$ cat src/rtl/instr_seq.sv
// instr_seq: fetch/decode/execute sequencer for the MPU-6050 I2C program ROM.
// Define INSTR_SEQ_LOOP_EN to restart the program at address 0 after every END.
module instr_seq #(
    parameter int ADDR_ROM_SZ = 4,
    parameter int DATA_ROM_SZ = 16,
    parameter int DLY_SZ      = 16
) (
    input  logic                   CLK,
    input  logic                   RST_n,
    input  logic                   I_START,
    output logic [ADDR_ROM_SZ-1:0] O_ADDR_ROM_A,
    output logic [ADDR_ROM_SZ-1:0] O_ADDR_ROM_B,
    input  logic [DATA_ROM_SZ-1:0] I_DATA_ROM_A,
    input  logic [DATA_ROM_SZ-1:0] I_DATA_ROM_B,
    output logic                   O_CMD_VLD,
    input  logic                   I_CMD_RDY,
    output logic                   O_CMD_RW,
    output logic [7:0]             O_CMD_REG,
    output logic [7:0]             O_CMD_DATA,
    output logic [3:0]             O_CMD_NUM,
    input  logic                   I_CMD_DONE,
    input  logic                   I_CMD_ERR,
    output logic                   O_BUSY,
    output logic                   O_DONE,
    output logic                   O_ERR
);
    localparam logic [2:0] S_IDLE      = 3'd0;
    localparam logic [2:0] S_FETCH     = 3'd1;
    localparam logic [2:0] S_DECODE    = 3'd2;
    localparam logic [2:0] S_ISSUE     = 3'd3;
    localparam logic [2:0] S_WAIT_DONE = 3'd4;
    localparam logic [2:0] S_DELAY     = 3'd5;
    localparam logic [2:0] S_FINISH    = 3'd6;
    localparam logic [3:0] OP_END  = 4'h0;
    localparam logic [3:0] OP_WR   = 4'h1;
    localparam logic [3:0] OP_RD   = 4'h2;
    localparam logic [3:0] OP_WAIT = 4'h3;
    // address of the last instruction slot; finishing it is an implicit END
    localparam logic [ADDR_ROM_SZ-1:0] PC_LAST = ~ADDR_ROM_SZ'(1);
`ifdef INSTR_SEQ_LOOP_EN
    localparam logic LOOP = 1'b1;
`else
    localparam logic LOOP = 1'b0;
`endif

    logic [2:0]             state, state_nx;
    logic [ADDR_ROM_SZ-1:0] pc, pc_nx;
    logic [DLY_SZ-1:0]      dly, dly_nx, dly_ld;
    logic [3:0]             op;
    logic                   done_nx, err_nx, load, adv, stop, abort;

    assign op     = I_DATA_ROM_A[15:12];
    assign dly_ld = I_DATA_ROM_B[DLY_SZ-1:0];

    always_comb begin
        state_nx = state;
        pc_nx    = pc;
        dly_nx   = dly;
        done_nx  = 1'b0;
        err_nx   = O_ERR;
        load     = 1'b0;
        adv      = 1'b0;
        stop     = 1'b0;
        abort    = 1'b0;
        case (state)
            S_IDLE: begin
                pc_nx = '0;
                if (I_START) begin
                    err_nx   = 1'b0;
                    state_nx = S_FETCH;
                end
            end
            S_FETCH: state_nx = S_DECODE;
            S_DECODE: begin
                if (op == OP_END) begin
                    stop = 1'b1;
                end else if (op == OP_WR || op == OP_RD) begin
                    load     = 1'b1;
                    state_nx = S_ISSUE;
                end else if (op == OP_WAIT && dly_ld != '0) begin
                    dly_nx   = dly_ld;
                    state_nx = S_DELAY;
                end else begin
                    adv = 1'b1;
                end
            end
            S_ISSUE: state_nx = I_CMD_RDY ? S_WAIT_DONE : S_ISSUE;
            S_WAIT_DONE: begin
                abort  = I_CMD_DONE && I_CMD_ERR;
                adv    = I_CMD_DONE && !I_CMD_ERR;
                err_nx = O_ERR || abort;
            end
            S_DELAY: begin
                adv    = dly <= DLY_SZ'(1);
                dly_nx = dly - DLY_SZ'(1);
            end
            S_FINISH: state_nx = S_IDLE;
            default: state_nx = S_IDLE;
        endcase
        if (adv && pc != PC_LAST) begin
            pc_nx    = pc + ADDR_ROM_SZ'(2);
            state_nx = S_FETCH;
        end
        // program end: explicit END, running off the ROM, or a NACK abort
        if (stop || abort || (adv && pc == PC_LAST)) begin
            done_nx  = 1'b1;
            pc_nx    = '0;
            state_nx = (LOOP && !abort) ? S_FETCH : S_FINISH;
        end
    end

    always_ff @(posedge CLK or negedge RST_n) begin
        if (!RST_n) begin
            state      <= S_IDLE;
            pc         <= '0;
            dly        <= '0;
            O_DONE     <= 1'b0;
            O_ERR      <= 1'b0;
            O_CMD_RW   <= 1'b0;
            O_CMD_REG  <= '0;
            O_CMD_DATA <= '0;
            O_CMD_NUM  <= '0;
        end else begin
            state  <= state_nx;
            pc     <= pc_nx;
            dly    <= dly_nx;
            O_DONE <= done_nx;
            O_ERR  <= err_nx;
            if (load) begin
                O_CMD_RW   <= op == OP_RD;
                O_CMD_REG  <= I_DATA_ROM_A[7:0];
                O_CMD_DATA <= I_DATA_ROM_B[7:0];
                O_CMD_NUM  <= I_DATA_ROM_A[11:8];
            end
        end
    end

    assign O_ADDR_ROM_A = pc;
    assign O_ADDR_ROM_B = pc + ADDR_ROM_SZ'(1);
    assign O_CMD_VLD    = state == S_ISSUE;
    assign O_BUSY       = state != S_IDLE;
endmodule

$ cat config.mk
export PLATFORM = asap7
export DESIGN_NAME = instr_seq
export DESIGN_NICKNAME = d
export VERILOG_FILES = /design/src/rtl/instr_seq.sv
export SDC_FILE = /design/constraint.sdc
export NUM_CORES = 1
export LEC_CHECK = 0
export ABC_AREA = 1
export BUFFER_PORTS_ARGS = -buffer_cell BUFx4_ASAP7_75t_R
export CORE_AREA = 2 2 14.1 14.3
export CORNER = TC
export DETAILED_ROUTE_END_ITERATION = 10
export DIE_AREA = 0 0 16.1 16.3
export PLACE_DENSITY = 0.51
export SYNTH_ARGS = -nofsm -noshare
export SYNTH_HDL_FRONTEND = slang
export SYNTH_SLANG_ARGS = --single-unit
$ cat constraint.sdc
# times in ps, capacitances in fF
create_clock -name CLK -period 260 [get_ports CLK]
set_clock_uncertainty 5 [all_clocks]
set_input_delay 26 -clock CLK [delete_from_list [all_inputs] [get_ports CLK]]
set_output_delay 26 -clock CLK [all_outputs]
set_load 2 [all_outputs]
==> results of run 1 <==
==> cells in the mapped netlist (4+ instances only) <==
master	n	area, sq um
NAND3x1	5	0.802
AO21x1	41	3.59
NOR2x1	55	4.81
AND3x1	7	0.612
OA21x2	13	1.33
AOI21x1	11	1.28
NAND2x1	29	2.54
OAI21x1	17	1.98
OR3x1	4	0.350
AND2x2	19	1.66
INVx1	48	2.10
DFFASRHQNx1	45	17.1
BUFx2	11	0.802
==> power by group through the flow <==
stage	sequential (mW)	clock, mW	combinational (mW)
after global routing	0.423	0.135	0.939
after detailed placement	0.425	0	0.782
after floorplan	0.436	0	0.494
final	0.416	0.124	0.892
after global placement	0.424	0	0.779
after CTS	0.417	0.129	0.858
==> flip-flops by register name, summed over array words and instances (netlist names) <==
signal        count
O_ADDR_ROM_A      3
O_CMD_DATA        8
O_CMD_NUM         4
O_CMD_REG         8
O_CMD_RW          1
O_DONE            1
O_ERR             1
dly              16
state             3
==> worst max-delay path by stage <==
stage                     startpoint         endpoint  slack (ps)
final                       state[0]  O_ADDR_ROM_A[3]         -15
after detailed placement    state[0]  O_ADDR_ROM_A[3]         -11
after global routing        state[2]     O_CMD_NUM[1]         -26
after CTS                   state[0]        O_CMD_VLD         -17
after floorplan             state[1]  O_ADDR_ROM_A[3]         -34
after global placement      state[0]  O_ADDR_ROM_A[2]          -7
==> cells by family after synthesis <==
family                    count (synthesis)  synth area share (%)
other                                     2                 0.205
buffers and inverters                    67                  8.47
and+or+nand+nor                         127                  28.0
AOI/OAI and AO/OA                        91                  22.2
DFF                                      45                  40.0
xor gates and xnor gates                  3                  1.13
==> final cells by class <==
cell class                      count  area (sq um)
Inverter                           54          2.62
Timing Repair Buffer              169          16.7
Clock buffer                        6         0.714
Timing Repair inverter              2         0.233
Multi-Input combinational cell    221          22.6
Sequential cell                    45          17.1
Fill cell                         771          78.4
Tap cell                           88          2.57
Tie cell                           47          2.06
Clock inverter                      2         0.146
==> stage by stage <==
step / setup slack, ps / utilization, % / total power, mW
CTS: -17.3 / 43.9 / 1.40
global route: -26.4 / 45.2 / 1.50
floorplan: -34.1 / - / 0.930
detailed placement: -10.7 / 40.2 / 1.21
finish: -15.0 / 45.2 / 1.43
global placement: -7.37 / 40.2 / 1.20
==> worst max-delay path, delay by kind of cell, from the launching register on <==
| kind | cells | cell delay (ps) |
|---|---|---|
| AO/OA/AOI/OAI | 2 | 29 |
| buffers and inverters | 2 | 38 |
| flip-flops | 1 | 80 |
| AND/OR/NAND/NOR | 5 | 105 |
==> timing repair <==
action	4_1_cts	5_1_grt
endpoints found under the setup margin	37	45
gates resized for setup	26	23
pin swaps	7	9
endpoints found under the hold margin	71	1
hold buffers	30	1
gates cloned	4	2
setup buffers	10	9
==> per-layer routing <==
metal / share of wire (%) / track usage (%) / routed length (um)
M2: 43 / 11.8 / 470
M3: 44 / 9.47 / 482
M6: 0 / 0 / 0
M4: 8.9 / 1.95 / 97
M5: 3.1 / 1.60 / 34
M7: 0 / 0 / 0
==> run_results.csv, run 1 <==
group,metric,value,unit
place,place.gp.congestion,0.542,
clock_tree,h-tree-depth,2,
floorplan,core,143,sq um
global_route,grt_pass1_wl,1720,um
pwr,power_frac_seq,29.0,%
worst_setup_path,cpMaxStageDelayCell,"DFFASRHQNx1",
synth,synth_area,42.7,sq um
pwr,p_switching,550,uW
worst_setup_path,r2r-end,"O_ADDR_ROM_A[3]",
place,port_buffers,68,
synth,syn_area_per_cell,0.127,sq um
worst_setup_path,crit_arrival,313,ps
worst_setup_path,crit_chain,"INVx2 > BUFx6f > NAND3x2 > NOR2x1 > NAND2x1 > OAI21x1 > NOR2x1 > OR3x1 > OAI21x1",
floorplan,initial_core_util,29.8,%
place,dp_hpwl,819,um
synth,synth_top_flop_cell,"DFFASRHQNx1",
drt,drt_iter0_markers,50,
timing,final.setup.tns,-351,ps
timing,fin_ws,-15.0,ps
worst_setup_path,path_class,"flop to flop",
layout,final_cell_mix,"BUFx4 (74), NOR2x1 (51), BUFx3 (50)",
drt,via_per_inst,5.52,
worst_setup_path,worstRegToRegCells,9,
run_status,outcome,"finished with violations",
timing,tightest_slew,166,ps
timing,layout_min_cycle_time,275,ps
layout,final_area,64.7,sq um
floorplan,io_pins,71,
worst_setup_path,cp_slowest_stage_delay,80,ps
timing,drv_slew,0,
drt,first_pass_iters,3,
pwr,p_per_area,22100,nW/um^2
worst_hold_path,hold_path.class,"input pin to flop",
worst_setup_path,r2r_slack,-15,ps
timing,grt_setup_unrepaired,"yes",
global_route,grt-ovfl-total,0,
clock_tree,cts_buffers,5,
global_route,track_usage,5.08,%
place,place_inst,570,
floorplan,dieArea,262,sq um
layout,antenna_cells,0,
floorplan,die_w,16.1,um
worst_setup_path,cp-start-kind,"flop",
flow_run,maxCapViolCount,0,
worst_hold_path,min_from,"I_DATA_ROM_A[7]",
worst_setup_path,cp-end-kind,"flop",
pwr,p_leak,56.0,nW
worst_hold_path,hold_path_depth,3,
floorplan,fp.dieH,16.3,um
clock_tree,cts_sinks,45,
pwr,p_int,882,uW
pwr,combPwrFrac,62.3,%
timing,relSlewSlack,48.2,%
drt,ant_nets,0,
synth,synthDistinctLibCells,32,
pwr,irDropWorstVdd,4.58,mV
clock_tree,tritoncts,"done",
worst_setup_path,r2r-start,"state[0]",
worst_hold_path,holdPathEnd,"O_CMD_REG[7]",
synth,syn_inst,335,
layout,fin_cells,634,
timing,setup_violations,38,
timing,hold_viol,0,
layout,final_common_cell,"BUFx4",
floorplan,rows,44,
timing,hold_ws,3.50,ps
clock_tree,clk_latency,59,ps
place,dpl_cell_area,57.4,sq um
clock_tree,clk_path_buf_depth,2,
run_status,violations,"setup timing",
drt,post-route-drc-count,0,
clock_tree,clkTransAtPathRegs,26,ps
worst_setup_path,cp.required,298,ps
pwr,clkPwrFrac,8.7,%
global_route,grt_pass1_vias,3327,
drt,num_vias,3502,
synth,synth-seq-area-share,40.0,%
drt,wl,1080,um
layout,fin_nets,583,
layout,area_growth,51.5,%
synth,ys_async_sr_fraction,100,%
global_route,grt_max_degree,36,
timing,finalCritPeriodShare,106,%
synth,ys_warn_count,1,
worst_setup_path,cp_max_fo,5,
layout,drive_above_1_share,43.4,%
timing,timing.fmax,3640,MHz
clock_tree,cts_root_buf,"BUFx4",
pwr,switching_share,38.4,%
drt,wl_per_cell,1.71,um
synth,synth.ff_latch_count,45,
No activity file was read; power rests on OpenSTA's default activity.
==> run 2, diff against run 1 <==
--- a/config.mk
+++ b/config.mk
@@ -14,2 +14,3 @@
 export PLACE_DENSITY = 0.51
+export REMOVE_ABC_BUFFERS = 1
 export SYNTH_ARGS = -nofsm -noshare
==> constraint.sdc (replaced) <==
# times in ps, capacitances in fF
create_clock -name CLK -period 260 [get_ports CLK]
set_clock_uncertainty 5 [all_clocks]
set_input_delay 52 -clock CLK [delete_from_list [all_inputs] [get_ports CLK]]
set_output_delay 52 -clock CLK [all_outputs]
set_load 2 [all_outputs]
==> run_results.csv, run 2 (synthesis results as in run 1) <==
group,metric,value,unit
drt,num_vias,3401,
worst_hold_path,hold_path.class,"input pin to asynchronous set/reset pin",
run_status,violations,"setup timing",
clock_tree,cts_sinks,45,
worst_setup_path,endpoint,"dly[6]",
pwr,irDropWorstVdd,4.40,mV
worst_setup_path,r2r-start,"state[0]",
clock_tree,cts_buffers,5,
worst_setup_path,cp.required,300,ps
clock_tree,tritoncts,"done",
global_route,grt_max_degree,46,
clock_tree,clk_path_buf_depth,2,
worst_setup_path,crit_chain,"BUFx3 > AND3x4 > BUFx6f > AOI21x1 > INVx4 > BUFx6f > OAI21x1 > AO21x1",
worst_setup_path,r2r-end,"dly[6]",
timing,setup_violations,43,
place,port_buffers,68,
worst_setup_path,cp-end-kind,"flop",
global_route,grt_pass1_wl,1660,um
layout,final_area,65.7,sq um
drt,drt_iter0_markers,60,
clock_tree,clk_latency,60,ps
place,dp_hpwl,781,um
pwr,power_frac_seq,29.0,%
worst_setup_path,cp-start-kind,"flop",
timing,final.setup.tns,-624,ps
pwr,p_int,899,uW
floorplan,fp.dieH,16.3,um
layout,largest_reg_flops,16,
pwr,p_per_area,22100,nW/um^2
drt,via_per_inst,5.45,
drt,ant_nets,0,
floorplan,initial_core_util,29.8,%
worst_setup_path,cp_slowest_stage_delay,74,ps
floorplan,io_pins,71,
floorplan,dieArea,262,sq um
timing,hold_viol,0,
worst_setup_path,r2r_slack,-21,ps
pwr,p_switching,555,uW
layout,reg_top3,"dly: 16 flops, O_CMD_DATA: 8 flops, O_CMD_REG: 8 flops",
floorplan,die_w,16.1,um
flow_run,maxCapViolCount,0,
layout,regMostFlops,"dly",
timing,relSlewSlack,63.4,%
pwr,clkPwrFrac,9.0,%
layout,drive_above_1_share,43.8,%
pwr,p_total,1.45,mW
pwr,switching_share,38.1,%
timing,finalCritPeriodShare,108,%
clock_tree,h-tree-depth,2,
run_status,outcome,"finished with violations",
layout,final_cell_mix,"BUFx4 (71), BUFx3 (71), TIEHIx1 (46)",
clock_tree,clkTransAtPathRegs,28,ps
layout,area_growth,53.9,%
place,place.gp.congestion,0.546,
place,dpl_cell_area,59.7,sq um
floorplan,rows,44,
worst_setup_path,worstRegToRegCells,8,
place,place_inst,591,
timing,drv_slew,0,
drt,post-route-drc-count,0,
global_route,track_usage,4.79,%
pwr,p_leak,59.6,nW
worst_setup_path,crit_start,"state[0]",
timing,grt_setup_unrepaired,"yes",
worst_setup_path,cp_max_fo,8,
drt,wl,1040,um
worst_setup_path,cpMaxStageDelayCell,"DFFASRHQNx1",
global_route,grt_pass1_vias,3257,
timing,tightest_slew,117,ps
drt,wl_per_cell,1.66,um
worst_setup_path,path_class,"flop to flop",
layout,antenna_cells,0,
timing,timing.fmax,3560,MHz
layout,fin_cells,624,
global_route,grt-ovfl-total,0,
floorplan,core,143,sq um
worst_setup_path,cp_common_cell,"BUFx6f",
worst_setup_path,crit_arrival,321,ps
layout,post-route-util,45.9,%
timing,layout_min_cycle_time,281,ps
clock_tree,cts_root_buf,"BUFx4",
layout,fin_nets,573,
timing,fin_ws,-20.6,ps
drt,first_pass_iters,4,
pwr,combPwrFrac,62.0,%
run 2: worst min path at each step:
stage / depth (start not counted) / from / endpoint
3_3_place_gp: 1 / O_ADDR_ROM_A[3] / O_ADDR_ROM_A[3]
5_1_grt: 1 / RST_n / O_CMD_NUM[1]
3_5_place_dp: 1 / O_ADDR_ROM_A[3] / O_ADDR_ROM_A[3]
6_report: 1 / RST_n / O_CMD_NUM[1]
2_1_floorplan: 0 / RST_n / O_ADDR_ROM_A[1]
4_1_cts: 1 / RST_n / O_CMD_NUM[1]
run 2: through the flow:
| stage | setup slack (ps) | hold WS [ps] |
|---|---|---|
| final | -20.6 | 2.89 |
| after global routing | -30.4 | 4.43 |
| after CTS | -20.9 | 5.18 |
| after detailed placement | -26.4 | 58.8 |
| after global placement | -27.0 | 58.0 |
| after floorplan | -142 | 25.8 |
run 2: layout make-up:
cell class,count,area [sq um]
fill,813,77.3
multi-input combinational,221,23.0
timing repair buffer,161,17.4
sequential,45,17.1
inverter,54,2.64
tap,88,2.57
tie,47,2.06
clock buffer,6,0.714
clock inverter,2,0.204
run 2: what timing repair did:
item	CTS	global route
endpoints found under the hold margin	0	0
setup endpoints to repair	46	45
cloned	1	5
gates resized for setup	26	18
pin swaps	15	13
setup buffers	13	6
hold buffers	0	0
run 2: power groups by stage:
stage	combinational [mW]	clock [mW]	sequential, mW
CTS	0.873	0.135	0.415
global route	0.950	0.141	0.430
finish	0.901	0.131	0.421
floorplan	0.475	0	0.436
detailed placement	0.796	0	0.427
global placement	0.793	0	0.427
run 2: per-layer routing:
metal  vias to the layer above  track usage (%)  wire (um)
M7                           -                0          0
M4                          31             1.52         75
M6                           0                0          0
M3                         144             8.72        458
M1                        1410                -          -
M2                        1816             11.4        459
M5                           0             1.72         40
run 2: worst max-delay path: cells and delay by family, from the launching register on:
kind,cells,cell delay (ps)
AOI/OAI and AO/OA,3,58
DFF,1,74
and+or+nand+nor,1,28
buffers and inverters,4,98
==> run 3, diff against run 2 <==
ABC_AREA = not set   (was 1)
CORE_AREA = 2 2 13.5 13.7   (was 2 2 14.1 14.3)
DIE_AREA = 0 0 15.5 15.7   (was 0 0 16.1 16.3)
==> run_results.csv, run 3 <==
group,metric,value,unit
layout,drive_above_1_share,45.9,%
floorplan,fp.dieH,15.7,um
drt,wl_per_cell,1.88,um
clock_tree,clk_latency,59,ps
place,port_buffers,68,
clock_tree,cts_hold_buf,0,
worst_setup_path,cp.required,203,ps
clock_tree,tritoncts,"done",
drt,first_pass_iters,2,
worst_setup_path,crit_chain,"INVx4 > BUFx6f > BUFx6f > AND3x4 > BUFx6f",
synth,synth_top_area_share,44.3,%
floorplan,dieArea,243,sq um
timing,fin_ws,-22.3,ps
layout,nFillCells,715,
synth,synthDistinctLibCells,36,
layout,fin_nets,490,
worst_setup_path,cp-start-kind,"flop",
worst_setup_path,path_class,"flop to primary output",
clock_tree,cts_sinks,45,
drt,drt_iter0_markers,80,
worst_setup_path,r2r-end,"O_CMD_NUM[3]",
pwr,p_per_area,21900,nW/um^2
worst_setup_path,worstRegToRegCells,8,
pwr,irDropWorstVdd,4.09,mV
timing,timing.fmax,3540,MHz
place,dp_hpwl,739,um
floorplan,core,130,sq um
place,dp_slack,-43.3,ps
synth,ys_warn_count,1,
drt,wl_m4,82,um
run_status,violations,"setup timing",
worst_setup_path,cp_slowest_stage_delay,76,ps
global_route,grt-ovfl-total,0,
timing,relSlewSlack,64.0,%
worst_setup_path,cp-end-kind,"primary output",
worst_hold_path,hold_path.class,"input pin to asynchronous set/reset pin",
drt,m3WireLength,464,um
synth,synth.ff_latch_count,45,
timing,drv_slew,0,
timing,hold_viol,0,
worst_setup_path,r2r-start,"state[1]",
synth,ys_async_sr_fraction,100,%
global_route,grt_max_degree,46,
global_route,grt_pass1_wl,1580,um
worst_setup_path,cp_num_buf_inv,4,
pwr,p_total,1.26,mW
run_status,outcome,"finished with violations",
floorplan,io_pins,71,
synth,synth_top_flop_cell,"DFFASRHQNx1",
worst_setup_path,crit_family,"flip-flops",
layout,final_common_cell,"BUFx4",
layout,regArea,17.1,sq um
layout,largest_reg_flops,16,
clock_tree,h-tree-depth,2,
drt,wl_m2,410,um
floorplan,die_w,15.5,um
synth,yosys-top-cells-count,"DFFASRHQNx1 (45), INVx1 (41), NAND2x1 (33)",
global_route,track_usage,5.00,%
synth,syn_area_per_cell,0.139,sq um
worst_setup_path,crit_start,"state[1]",
timing,grt_setup_unrepaired,"yes",
layout,final_cell_mix,"BUFx4 (72), BUFx3 (53), TIEHIx1 (46)",
drt,ant_nets,0,
drt,wl,1010,um
worst_setup_path,crit_arrival,225,ps
layout,antenna_cells,0,
layout,regMostFlops,"dly",
drt,num_vias,3196,
clock_tree,cts_root_buf,"BUFx4",
timing,setup_violations,42,
synth,syn_inst,278,
pwr,p_leak,51.4,nW
drt,post-route-drc-count,0,
global_route,grt_pass1_vias,2983,
timing,finalCritPeriodShare,109,%
synth,synth_area_leader_cell,"DFFASRHQNx1",
synth,synth_most_common_cell,"DFFASRHQNx1",
worst_setup_path,cp_common_cell,"BUFx6f",
worst_setup_path,endpoint,"O_CMD_VLD",
layout,multi_input_area,18.8,sq um
layout,area_growth,48.9,%
synth,synth-seq-area-share,44.3,%
layout,reg_top3,"dly: 16 flops, O_CMD_DATA: 8 flops, O_CMD_REG: 8 flops",
timing,tightest_slew,115,ps
flow_run,maxCapViolCount,0,
timing,layout_min_cycle_time,282,ps
clock_tree,clk_path_buf_depth,2,
worst_setup_path,cp_max_fo,2,
worst_setup_path,cpMaxStageDelayCell,"DFFASRHQNx1",
drt,via_per_inst,5.95,
place,place.gp.congestion,0.532,
floorplan,rows,42,
synth,yosys-top-cells-area,"DFFASRHQNx1 (44%), NAND2x1 (7.5%), OA21x2 (5.8%)",
floorplan,initial_core_util,29.7,%
clock_tree,cts_buffers,5,
worst_setup_path,r2r_slack,-20,ps
worst_setup_path,cp.depth,5,
synth,synth_area,38.5,sq um
clock_tree,clkTransAtPathRegs,29,ps
run 3: worst register-to-register path, delay by kind of cell (launching register included):
kind	cells	stage delay, ps
flip-flops	1	76
AO/OA/AOI/OAI	1	23
AND/OR/NAND/NOR	3	78
buffers and inverters	4	85
run 3: report_power, final:
group          leakage, nW  internal [mW]  switching (mW)
logic                 42.7          0.429           0.327
clock network        0.904         0.0406          0.0734
registers             7.80          0.318          0.0685
run 3: cell families after synthesis:
| logic type | share of synthesized area (%) |
|---|---|
| flip-flops | 44.3 |
| other | 0.227 |
| AO/OA/AOI/OAI | 25.1 |
| XOR/XNOR | 0.416 |
| AND/OR/NAND/NOR | 20.2 |
| buffers and inverters | 9.80 |
run 3: how the worst min path moves through the flow:
stage	start	to
floorplan	RST_n	O_ADDR_ROM_A[1]
global placement	O_CMD_NUM[3]	O_CMD_NUM[3]
detailed placement	O_CMD_NUM[0]	O_CMD_NUM[0]
CTS	RST_n	O_CMD_DATA[7]
global route	RST_n	O_CMD_DATA[7]
finish	RST_n	O_CMD_DATA[7]
run 3: timing repair:
item,in CTS,in global routing
setup buffers,18,4
endpoints found under the setup margin,44,45
cloned,3,2
pin swaps,14,14
gates resized for setup,30,8
run 3: per-layer routing:
layer  share of wire (%)  track usage [%]  vias to the layer above
M1                     -                -                     1259
M2                    41             11.3                     1756
M3                    46             9.39                      134
M4                   8.1             2.00                       47
M5                   5.0             1.77                        0
M6                     0                0                        0
M7                     0                0                        -
run 3: layout make-up:
type	instances	area share, %
multi-input combinational	171	32.7
sequential	45	29.7
timing repair buffer	140	25.0
tap	84	4.27
tie	47	3.58
inverter	42	3.33
clock buffer	5	0.889
clock inverter	3	0.457
run 3: stage by stage:
step / std cells / setup TNS (ps) / util (%) / instance area (sq um) / hold WS (ps)
after floorplan: 304 / -3175 / - / 38.6 / 25.8
after global placement: 502 / -745 / 40.4 / 52.4 / 64.9
after detailed placement: 502 / -809 / 40.4 / 52.4 / 65.3
after CTS: 531 / -477 / 43.5 / 56.5 / 3.75
after global routing: 537 / -829 / 44.2 / 57.4 / 1.94
final: 537 / -477 / 44.2 / 57.4 / 1.37
